===== config.mk =====
export PLATFORM = asap7
export DESIGN_NAME = tt_sweep_eval
export DESIGN_NICKNAME = d
export VERILOG_FILES = /design/src/rtl/tt_sweep_pkg.sv /design/src/rtl/tt_index_counter.sv /design/src/rtl/tt_sweep_eval.sv
export SDC_FILE = /design/constraint.sdc
export NUM_CORES = 1
export LEC_CHECK = 0
export BUFFER_PORTS_ARGS = -buffer_cell BUFx2_ASAP7_75t_R
export CORE_MARGIN = 1.5
export CORE_UTILIZATION = 45
export CORNER = TC
export CTS_BUF_LIST = BUFx16f_ASAP7_75t_R
export DETAILED_ROUTE_END_ITERATION = 16
export PLACE_DENSITY_LB_ADDON = 0.2
export SETUP_SLACK_MARGIN = 30.0
export SLEW_MARGIN = 20
export SYNTH_ARGS = -nofsm -noshare
export SYNTH_HDL_FRONTEND = slang
export SYNTH_HIERARCHICAL = 1
export SYNTH_MINIMUM_KEEP_SIZE = 0
export SYNTH_SLANG_ARGS = --single-unit

===== constraint.sdc =====
# times in ps, capacitances in fF
create_clock -name clk -period 420 [get_ports clk]
set_clock_uncertainty 20 [all_clocks]
set_input_delay 21 -clock clk [delete_from_list [all_inputs] [get_ports clk]]
set_output_delay 21 -clock clk [all_outputs]
set_load 1 [all_outputs]

===== src/rtl/tt_sweep_pkg.sv =====
// Shared types and helpers for the truth-table sweep evaluator.
package tt_sweep_pkg;
    // Widest function the evaluator is meant to be built for.
    localparam int MAX_N_IN = 8;

    typedef enum logic [1:0] {
        IDLE = 2'd0,
        RUN  = 2'd1,
        DONE = 2'd2
    } state_t;

    // Number of input combinations for an n-input function.
    function automatic int depth_of(input int n);
        return 1 << n;
    endfunction
endpackage


===== src/rtl/tt_index_counter.sv =====
// Input-vector counter for the sweep: clear, enable, saturates at the last index.
module tt_index_counter
    import tt_sweep_pkg::*;
#(
    parameter int N_IN = 4
) (
    input  logic            clk,
    input  logic            rst,
    input  logic            clr,
    input  logic            en,
    output logic [N_IN-1:0] cnt,
    output logic            last
);
    localparam logic [N_IN-1:0] LAST_IDX = N_IN'(depth_of(N_IN) - 1);

    logic [N_IN-1:0] cnt_q;

    // Advance on each accepted beat; hold at the last index instead of wrapping.
    always_ff @(posedge clk or posedge rst) begin
        if (rst)
            cnt_q <= '0;
        else if (clr)
            cnt_q <= '0;
        else if (en && !last)
            cnt_q <= cnt_q + N_IN'(1);
    end

    assign cnt  = cnt_q;
    assign last = (cnt_q == LAST_IDX);
endmodule


===== src/rtl/tt_sweep_eval.sv =====
// Exhaustive evaluator: sweeps every input vector of a loaded truth table,
// streams (in_vec, s) beats, counts ones and optionally compares to an expected table.
module tt_sweep_eval
    import tt_sweep_pkg::*;
#(
    parameter  int N_IN  = 4,
    localparam int DEPTH = depth_of(N_IN)
) (
    input  logic             clk,
    input  logic             rst,
    input  logic             tt_load,
    input  logic [DEPTH-1:0] tt_data,
    input  logic [DEPTH-1:0] exp_data,
    input  logic             cmp_en,
    input  logic             start,
    input  logic             out_ready,
    output logic             out_valid,
    output logic [N_IN-1:0]  in_vec,
    output logic             s,
    output logic             busy,
    output logic             done,
    output logic [N_IN:0]    ones_count,
    output logic [N_IN:0]    mismatch_count,
    output logic [N_IN-1:0]  first_mismatch,
    output logic             all_match
);
    state_t           state_q;
    logic [DEPTH-1:0] tt_q, exp_q;
    logic             cmp_q, all_q, done_q;
    logic [N_IN:0]    ones_q, ones_d, mis_q, mis_d;
    logic [N_IN-1:0]  first_q, first_d;
    logic [N_IN-1:0]  cnt;
    logic             last, run, accept, cur_s, miss, go;

    assign run    = (state_q == RUN);
    assign go     = (state_q == IDLE) && start;
    assign accept = run && out_ready;
    assign cur_s  = tt_q[cnt];
    assign miss   = cmp_q && (cur_s != exp_q[cnt]);

    tt_index_counter #(.N_IN(N_IN)) u_cnt (
        .clk  (clk),
        .rst  (rst),
        .clr  (go),
        .en   (accept),
        .cnt  (cnt),
        .last (last)
    );

    // Accumulator next-state: cleared at start, updated per accepted beat.
    always_comb begin
        ones_d  = ones_q;
        mis_d   = mis_q;
        first_d = first_q;
        if (go) begin
            ones_d  = '0;
            mis_d   = '0;
            first_d = '0;
        end else if (accept) begin
            if (cur_s)
                ones_d = ones_q + (N_IN+1)'(1);
            if (miss) begin
                mis_d = mis_q + (N_IN+1)'(1);
                if (mis_q == '0)
                    first_d = cnt;
            end
        end
    end

    // Control FSM, table capture and registered status.
    always_ff @(posedge clk or posedge rst) begin
        if (rst) begin
            state_q <= IDLE;
            tt_q    <= '0;
            exp_q   <= '0;
            cmp_q   <= 1'b0;
            ones_q  <= '0;
            mis_q   <= '0;
            first_q <= '0;
            all_q   <= 1'b0;
            done_q  <= 1'b0;
        end else begin
            ones_q  <= ones_d;
            mis_q   <= mis_d;
            first_q <= first_d;
            done_q  <= 1'b0;
            case (state_q)
                IDLE: begin
                    // Load lands on the same edge as start, so the sweep sees the new table.
                    if (tt_load) begin
                        tt_q  <= tt_data;
                        exp_q <= exp_data;
                    end
                    if (start) begin
                        cmp_q   <= cmp_en;
                        all_q   <= 1'b0;
                        state_q <= RUN;
                    end
                end
                RUN: begin
                    if (accept && last) begin
                        state_q <= DONE;
                        done_q  <= 1'b1;
                        // Uses the final count including the last beat.
                        all_q   <= cmp_q && (mis_d == '0);
                    end
                end
                DONE:    state_q <= IDLE;
                default: state_q <= IDLE;
            endcase
        end
    end

    assign out_valid      = run;
    assign busy           = run;
    assign in_vec         = run ? cnt : '0;
    assign s              = run && cur_s;
    assign done           = done_q;
    assign ones_count     = ones_q;
    assign mismatch_count = mis_q;
    assign first_mismatch = first_q;
    assign all_match      = all_q;
endmodule


==> flow_summary.ini, run 1 <==
[timing]
rsz0062_at_grt = yes
fin_hold_ws_ps = -0.466
setup_violations = 0
tns_ps = 0
finalMaxSlewViolations = 0
fmax_mhz = 2390
period_share_pct = 99.6
hold_viol_final = 2
relSlewSlack_pct = 32.1
min_period_ps = 418
worstMarginPinSlew_ps = 217

[worst_setup_path]
crit_fanout = 6
arrival_ps = 434
end_kind = register
start_kind = register
worstPathRequired_ps = 436
critPathKind = reg -> reg

[clocking]
clk_latency_ps = 42
path_clk_slew_ps = 13
cts_buffers = 5
cts_num_sinks = 55
clk_path_buf_depth = 2
cts_max_level = 2
cts_root_buf = BUFx16f
tritoncts = built

[synthesis]
async_flop_share_pct = 100
synth_ff_type = DFFASRHQNx1
ys_ff_latch = 55
avgSynthCellArea_sq_um = 0.148
yosys_warnings = 33
synth_cell_type_count = 35
syn_area_sq_um = 43.5
syn_inst = 294
synth_top_area_share_pct = 47.9
synth_area_leaders = DFFASRHQNx1 48%, OA21x2 8.4%, NAND2x1 7.4%
synth_top_area_cell = DFFASRHQNx1
ys_seq_area_share_pct = 47.9

[layout]
syn_to_final_growth_pct = 35.7
final_cells = 549
drive_above_1_share_pct = 49.5
num_antenna_cells = 0
layout.nets = 516
postLayoutCellArea_sq_um = 59.0

[power]
p_leak_nw = 43.6
report.power.total_mw = 0.928
powerDensity_mw_per_mm2 = 15700
irDropWorstVdd_v = 0.00556

[status]
status = finished, violations left
violations = negative hold slack

[drt]
initialDrtViolationCount = 62
drt_wl_total_um = 841
firstDrtPassIters = 2
m3_length_um = 410
drt-m2-wl_um = 323
ant_nets = 0
drc = 0
vias_per_cell = 5.95
routed-via-count = 3267
m4WireLength_um = 77
wire_per_inst_um = 1.53

[place]
placed_cells = 475
place_area_sq_um = 52.0
io_buffers = 60
hpwl_um = 628
gp_congestion = 0.556

[die]
io_pins = 61
core_area_sq_um = 92.4
die_area_sq_um = 165
placementRows = 35
die_height_um = 12.8
dieWidth_um = 12.8
initial_core_util_pct = 47.1

[job]
maxCapViolCount = 0

[global_routing]
grt_usage_pct = 6.16
grt_pass1_wl_um = 1370
grt_max_degree = 58
grt_overflow_total = 0
first_global_vias = 3141

[hold_path]
hold_path.class = in -> reg
-- critical path, stage by stage, from the launching register on --
cell,delay (ps)
DFFASRHQNx1,72
INVx3,28
AND2x4,27
AO21x1,23
AO22x1,26
OR3x1,31
OA211x2,41
OA211x2,42
XNOR2x1,27
OA211x2,37
AO33x2,38
-- cells in the final DEF, fill, tap and decap left out, types with 5 or more instances in the layout --
cell and n:
AND2x2 19, AND2x4 9, AND3x1 10, AO21x1 21, BUFx16f 5, BUFx2 120, BUFx3 13, DFFASRHQNx1 55
INVx1 30, NAND2x1 36, NOR2x1 6, OA211x2 9, OA21x2 36, TIEHIx1 55
-- through the flow --
| stage | util, % | hold slack [ps] | worst slack, ps |
|---|---|---|---|
| 2_1_floorplan | - | -11.5 | -23.2 |
| 3_3_place_gp | 56.3 | 11.6 | 0.718 |
| 3_5_place_dp | 56.3 | 11.3 | -2.46 |
| 4_1_cts | 62.3 | 0.0269 | 2.52 |
| 5_1_grt | 63.9 | 0.180 | -8.38 |
| 6_report | 63.9 | -0.466 | 1.69 |
-- cells by family (layout without fill, tap and decap cells) --
family | after synthesis | after routing | share of synthesized area, %
other | 2 | 55 | 0.201
flip-flops | 55 | 55 | 47.9
XOR/XNOR | 5 | 5 | 1.88
AND/OR/NAND/NOR | 100 | 100 | 21.7
AO/OA/AOI/OAI | 85 | 85 | 21.2
buffers and inverters | 47 | 179 | 7.11
-- worst paths after layout --
kind | from | to | slack (ps) | depth (start not counted)
worst max-delay path | u_cnt/cnt[0] | all_match | 2 | 10
worst min register to register | exp_q[0] | exp_q[0] | 50 | 2
min in group asynchronous | rst | u_cnt/cnt[3] | 3 | 4
worst max register to register | u_cnt/cnt[0] | all_match | 2 | 10
worst min-delay path | tt_data[11] | tt_q[11] | -0.5 | 3
max in group asynchronous | rst | exp_q[1] | 305 | 3
-- cell usage after synthesis, types with 3 or more instances --
cell and number:
NOR2x1 6, AO21x1 21, OR2x2 4, BUFx2 8, OA211x2 9, AOI211x1 4, AND2x4 6, OR4x1 3
AND2x2 22, XNOR2x2 4, AOI21x1 3, OAI21x1 3, INVx1 30, OA21x2 36, DFFASRHQNx1 55, AND3x1 12
NAND2x1 37, AOI22x1 4, AO22x1 4
-- state kept, by name, summed over array words and instances (netlist names) --
signal and count:
all_match 1, cmp_q 1, done 1, exp_q 16, first_mismatch 4, mismatch_count 5
ones_count 5, state_q 2, tt_q 16, u_cnt/cnt 4
-- what timing repair did --
| action | CTS | global route |
|---|---|---|
| hold endpoints to repair | 37 | 9 |
| cloned | 0 | 1 |
| pin swaps | 0 | 3 |
| hold buffers | 51 | 9 |
| setup endpoints to repair | 10 | 11 |
| resized for setup | 1 | 10 |
| setup buffers | 1 | 4 |
-- cell type report --
type                            count  area, sq um
Inverter                           34         1.69
Multi-Input combinational cell    190         19.8
Tie cell                           55         2.41
Sequential cell                    55         20.8
Tap cell                           70         2.04
Clock inverter                      3        0.190
Timing Repair Buffer              136         10.3
Timing Repair inverter              1       0.0583
Fill cell                         521         33.4
Clock buffer                        5         1.60
-- power by group --
| part | total [mW] | switching (mW) | internal, mW |
|---|---|---|---|
| Combinational | 0.486 | 0.218 | 0.268 |
| Clock | 0.141 | 0.0563 | 0.0847 |
| Sequential | 0.301 | 0.0522 | 0.249 |
-- metal layers --
| metal | up-vias | share of wire (%) | track usage, % |
|---|---|---|---|
| M3 | 169 | 49 | 12.2 |
| M4 | 29 | 9.2 | 2.32 |
| M1 | 1289 | - | - |
| M5 | 2 | 3.3 | 1.94 |
| M6 | 0 | 0 | 0 |
| M7 | - | 0 | 0 |
| M2 | 1778 | 38 | 13.7 |
(Power assumes the default switching activity.)
==> run 2, diff against run 1 <==
--- a/config.mk
+++ b/config.mk
@@ -11,7 +11,7 @@
 export CORNER = TC
 export CTS_BUF_LIST = BUFx16f_ASAP7_75t_R
 export DETAILED_ROUTE_END_ITERATION = 16
-export PLACE_DENSITY_LB_ADDON = 0.2
+export PLACE_DENSITY = 0.8
 export SETUP_SLACK_MARGIN = 30.0
 export SLEW_MARGIN = 20
 export SYNTH_ARGS = -nofsm -noshare
==> flow_summary.ini, run 2 (synthesized netlist as in run 1, its figures left out) <==
[drt]
m3_length_um = 466
firstDrtPassIters = 4
drc = 0
routed-via-count = 3306
ant_nets = 0
drt-m2-wl_um = 332
drt_wl_total_um = 915
vias_per_cell = 6.07
initialDrtViolationCount = 101
m4WireLength_um = 85
wire_per_inst_um = 1.68

[global_routing]
grt_util_m3_pct = 14.6
grt_max_degree = 52
grt_pass1_wl_um = 1500
grt_usage_pct = 6.87
grt_overflow_total = 0
first_global_vias = 3216
grtUsagem2_pct = 14.5
use_m4_pct = 2.44
top_usage_layer = M3

[die]
placementRows = 35
io_pins = 61
die_area_sq_um = 165
die_height_um = 12.8
core_area_sq_um = 92.4
dieWidth_um = 12.8
initial_core_util_pct = 47.1

[layout]
final_cell_mix = 115 x BUFx2, 55 x DFFASRHQNx1, 55 x TIEHIx1
layout.nets = 513
drive_above_1_share_pct = 49.3
syn_to_final_growth_pct = 35.2
multi_input_area_sq_um = 19.7
regArea_sq_um = 20.8
fillers = 478
fin_util_pct = 63.7
final_cells = 545
reg_top3 = exp_q: 16 flops, tt_q: 16 flops
layout_commonest_cell = BUFx2
num_antenna_cells = 0
postLayoutCellArea_sq_um = 58.8

[clocking]
clk_latency_ps = 43
cts_root_buf = BUFx16f
cts_num_sinks = 55
path_clk_slew_ps = 16
cts_buffers = 5
clk_path_buf_depth = 2
cts_max_level = 2
tritoncts = built

[worst_setup_path]
crit_fanout = 16
start_kind = register
critical_path.cell_chain = INVx2 > BUFx12f > INVx8 > AO21x1 > AO22x1 > OR3x2 > OA211x2 > OA211x2 > XNOR2x1 > OA211x2 > AO33x2
worstPathRequired_ps = 434
end_kind = register
max_stage_delay_ps = 64
crit_top_cell = OA211x2
arrival_ps = 428
cpMaxStageDelayCell = DFFASRHQNx1
critPathKind = reg -> reg

[timing]
relSlewSlack_pct = 30.1
tns_ps = 0
rsz0062_at_grt = yes
finalMaxSlewViolations = 0
period_share_pct = 98.6
fin_hold_ws_ps = -2.25
hold_viol_final = 2
fmax_mhz = 2410
min_period_ps = 414
worstMarginPinSlew_ps = 224
setup_violations = 0
finalWorstSetupSlack_ps = 5.72

[place]
gp_congestion = 0.578
place_area_sq_um = 52.1
io_buffers = 60
pre_cts_slack_ps = 1.57
hpwl_um = 656
placed_cells = 474

[power]
seq_power_share_pct = 32.2
irDropWorstVdd_v = 0.00529
clkPwrFrac_pct = 15.1
comb_power_share_pct = 52.7
p_int_mw = 0.600
p_leak_nw = 43.9
swShare_pct = 35.3
powerDensity_mw_per_mm2 = 15800
power.switching_mw = 0.327

[hold_path]
hold_path.class = in -> reg

[job]
maxCapViolCount = 0

[status]
status = finished, violations left
violations = negative hold slack
==> run 2: metrics by stage <==
| step | power (mW) | hold slack [ps] |
|---|---|---|
| 6_report | 0.927 | -2.25 |
| 5_1_grt | 0.961 | 0.495 |
| 4_1_cts | 0.923 | 0.136 |
| 3_5_place_dp | 0.756 | 11.4 |
| 3_3_place_gp | 0.748 | 11.2 |
| 2_1_floorplan | 0.685 | -11.5 |
==> run 2: per-layer routing <==
layer | vias up | share of wire, %
M4 | 32 | 9.3
M7 | - | 0
M6 | 0 | 0
M1 | 1282 | -
M3 | 200 | 51
M5 | 0 | 3.3
M2 | 1792 | 36
==> run 2: path summary, 6_finish.rpt <==
check / start / endpoint / slack [ps] / cells after the start
worst max register to register: u_cnt/cnt[0] / all_match / 6 / 11
worst min-delay path: exp_data[8] / exp_q[8] / -2 / 3
min in group asynchronous: rst / u_cnt/cnt[2] / 2 / 4
max in group asynchronous: rst / tt_q[4] / 301 / 3
worst min register to register: tt_q[6] / tt_q[6] / 51 / 2
worst max-delay path: u_cnt/cnt[0] / all_match / 6 / 11
==> run 2: power groups by stage <==
stage	Combinational, mW	Clock, mW	Sequential, mW
after floorplan	0.388	0	0.297
after global placement	0.446	0	0.301
after detailed placement	0.453	0	0.303
after CTS	0.484	0.141	0.299
after global routing	0.513	0.144	0.303
final	0.488	0.140	0.299
==> run 2: area by class of cell <==
cell class | instances | area share, %
well taps | 70 | 3.47
clock buffers | 5 | 2.73
inverters | 34 | 2.85
repair buffers | 134 | 17.8
multi-input cells | 190 | 33.4
clock inverters | 2 | 0.198
flip-flops and latches | 55 | 35.4
tie cells | 55 | 4.09
==> run 2: repair_timing <==
item                                   CTS  global route
setup endpoints to repair                7            10
hold buffers                            52             3
pin swaps                                1             1
resized for setup                        2             1
cloned                                   0             0
setup buffers                            5             4
endpoints found under the hold margin   37             3
==> run 2: worst max-delay path: cells and delay by family, from the launching register on <==
family / cells / cell delay (ps)
and+or+nand+nor: 1 / 36
buffers and inverters: 3 / 54
DFF: 1 / 64
xor gates and xnor gates: 1 / 25
AOI/OAI and AO/OA: 6 / 201
==> run 3, diff against run 2 <==
--- a/config.mk
+++ b/config.mk
@@ -6,6 +6,7 @@
 export NUM_CORES = 1
 export LEC_CHECK = 0
 export BUFFER_PORTS_ARGS = -buffer_cell BUFx2_ASAP7_75t_R
+export CORE_ASPECT_RATIO = 0.9
 export CORE_MARGIN = 1.5
 export CORE_UTILIZATION = 45
 export CORNER = TC
==> flow_summary.ini, run 3 (synthesized netlist as in run 1, its figures left out) <==
[drt]
drc = 0
initialDrtViolationCount = 66
wire_per_inst_um = 1.64
routed-via-count = 3264
vias_per_cell = 5.97
ant_nets = 0
firstDrtPassIters = 3
drt_wl_total_um = 895

[place]
hpwl_um = 656
place_area_sq_um = 52.2
placed_cells = 475
gp_congestion = 0.561
pre_cts_slack_ps = 2.92
io_buffers = 60

[worst_setup_path]
critical-path-top-delay-family = compound AO/OA/AOI/OAI gates
crit_fanout = 10
max_stage_delay_ps = 62
critical_path_buf_inv_count = 2
critPathKind = reg -> reg
crit_top_cell = OA211x2
worstPathRequired_ps = 433
cpMaxStageDelayCell = DFFASRHQNx1
start_kind = register
end_kind = register
critical_path.cell_chain = INVx2 > BUFx6f > AND2x4 > AO21x1 > AO22x1 > OR3x2 > OA211x2 > OA211x2 > XNOR2x1 > OA211x2 > AO33x2
arrival_ps = 428

[clocking]
cts_max_level = 2
tritoncts = built
cts_root_buf = BUFx16f
clk_latency_ps = 42
cts_num_sinks = 55
path_clk_slew_ps = 13
cts_buffers = 5
clk_path_buf_depth = 2

[layout]
num_antenna_cells = 0
final_cells = 547
syn_to_final_growth_pct = 35.7
postLayoutCellArea_sq_um = 59.0
final_cell_mix = 118 x BUFx2, 55 x DFFASRHQNx1, 55 x TIEHIx1
layout.nets = 516
reg_top3 = exp_q: 16 flops, tt_q: 16 flops
drive_above_1_share_pct = 49.3
layout_commonest_cell = BUFx2

[power]
comb_power_share_pct = 53.1
seq_power_share_pct = 32.0
swShare_pct = 35.2
p_leak_nw = 44.1
irDropWorstVdd_v = 0.00844
power.switching_mw = 0.329
clkPwrFrac_pct = 14.8
powerDensity_mw_per_mm2 = 15900
p_int_mw = 0.607

[die]
die_height_um = 12.3
io_pins = 61
placementRows = 34
core_area_sq_um = 94.7
initial_core_util_pct = 45.9
dieWidth_um = 13.4
die_area_sq_um = 165

[timing]
tns_ps = 0
rsz0062_at_grt = yes
setup_violations = 0
worstMarginPinSlew_ps = 217
fin_hold_ws_ps = -0.0818
finalMaxSlewViolations = 0
hold_viol_final = 2
fmax_mhz = 2410
period_share_pct = 98.7
relSlewSlack_pct = 32.1
finalWorstSetupSlack_ps = 5.25
min_period_ps = 415

[hold_path]
hold_path.class = in -> reg

[status]
status = finished, violations left
violations = negative hold slack

[global_routing]
first_global_vias = 3138
grt_usage_pct = 6.65
grt_pass1_wl_um = 1490
grt_overflow_total = 0
grt_max_degree = 57

[job]
maxCapViolCount = 0
==> run 3: worst reg2reg max path, delay by kind of cell, from the launching register on <==
family                 cells  stage delay, ps
AO/OA/AOI/OAI              6             202
flip-flops                 1              62
AND/OR/NAND/NOR            2              59
buffers and inverters      2              38
XOR/XNOR                   1              26
==> run 3: metrics by stage <==
stage                     power (mW)  utilization [%]
after floorplan                0.685                -
after CTS                      0.925             61.5
after global placement         0.759             55.1
after detailed placement       0.766             55.1
final                          0.936             62.3
after global routing           0.968             62.3
==> run 3: power groups by stage <==
stage | sequential [mW] | clock, mW | combinational (mW)
2_1_floorplan | 0.297 | 0 | 0.388
3_3_place_gp | 0.303 | 0 | 0.456
3_5_place_dp | 0.304 | 0 | 0.462
4_1_cts | 0.300 | 0.140 | 0.485
5_1_grt | 0.304 | 0.145 | 0.520
6_report | 0.300 | 0.139 | 0.497
==> run 3: final timing paths <==
check	startpoint	endpoint	slack, ps	cells past startpoint
max in group asynchronous	rst	all_match	307	3
min in group asynchronous	rst	u_cnt/cnt[3]	3	4
worst min register to register	tt_q[9]	tt_q[9]	50	2
worst max register to register	u_cnt/cnt[0]	all_match	5	11
worst max-delay path	u_cnt/cnt[0]	all_match	5	11
worst min-delay path	tt_data[11]	tt_q[11]	-0.08	3
==> run 3: layout make-up <==
| cell class | instances | area, sq um |
|---|---|---|
| timing repair buffer | 137 | 10.7 |
| fill | 492 | 35.7 |
| clock inverter | 3 | 0.146 |
| inverter | 34 | 1.68 |
| multi-input combinational | 190 | 19.7 |
| sequential | 55 | 20.8 |
| tap | 68 | 1.98 |
| tie | 55 | 2.41 |
| clock buffer | 5 | 1.60 |
==> run 3: timing repair <==
action                     CTS  global route
setup endpoints to repair    8            10
hold endpoints to repair    37             4
pin swaps                    2             1
setup buffers                4             2
resized for setup            2             3
hold buffers                54             4
==> run 3: per-layer routing <==
metal / up-vias / global-route usage [%] / routed length, um / part of all wire [%]
M1: 1289 / - / - / -
M2: 1779 / 15.4 / 355 / 40
M3: 176 / 13.6 / 436 / 49
M4: 20 / 2.25 / 84 / 9.4
M5: 0 / 1.05 / 20 / 2.2
M6: 0 / 0 / 0 / 0
M7: - / 0 / 0 / 0
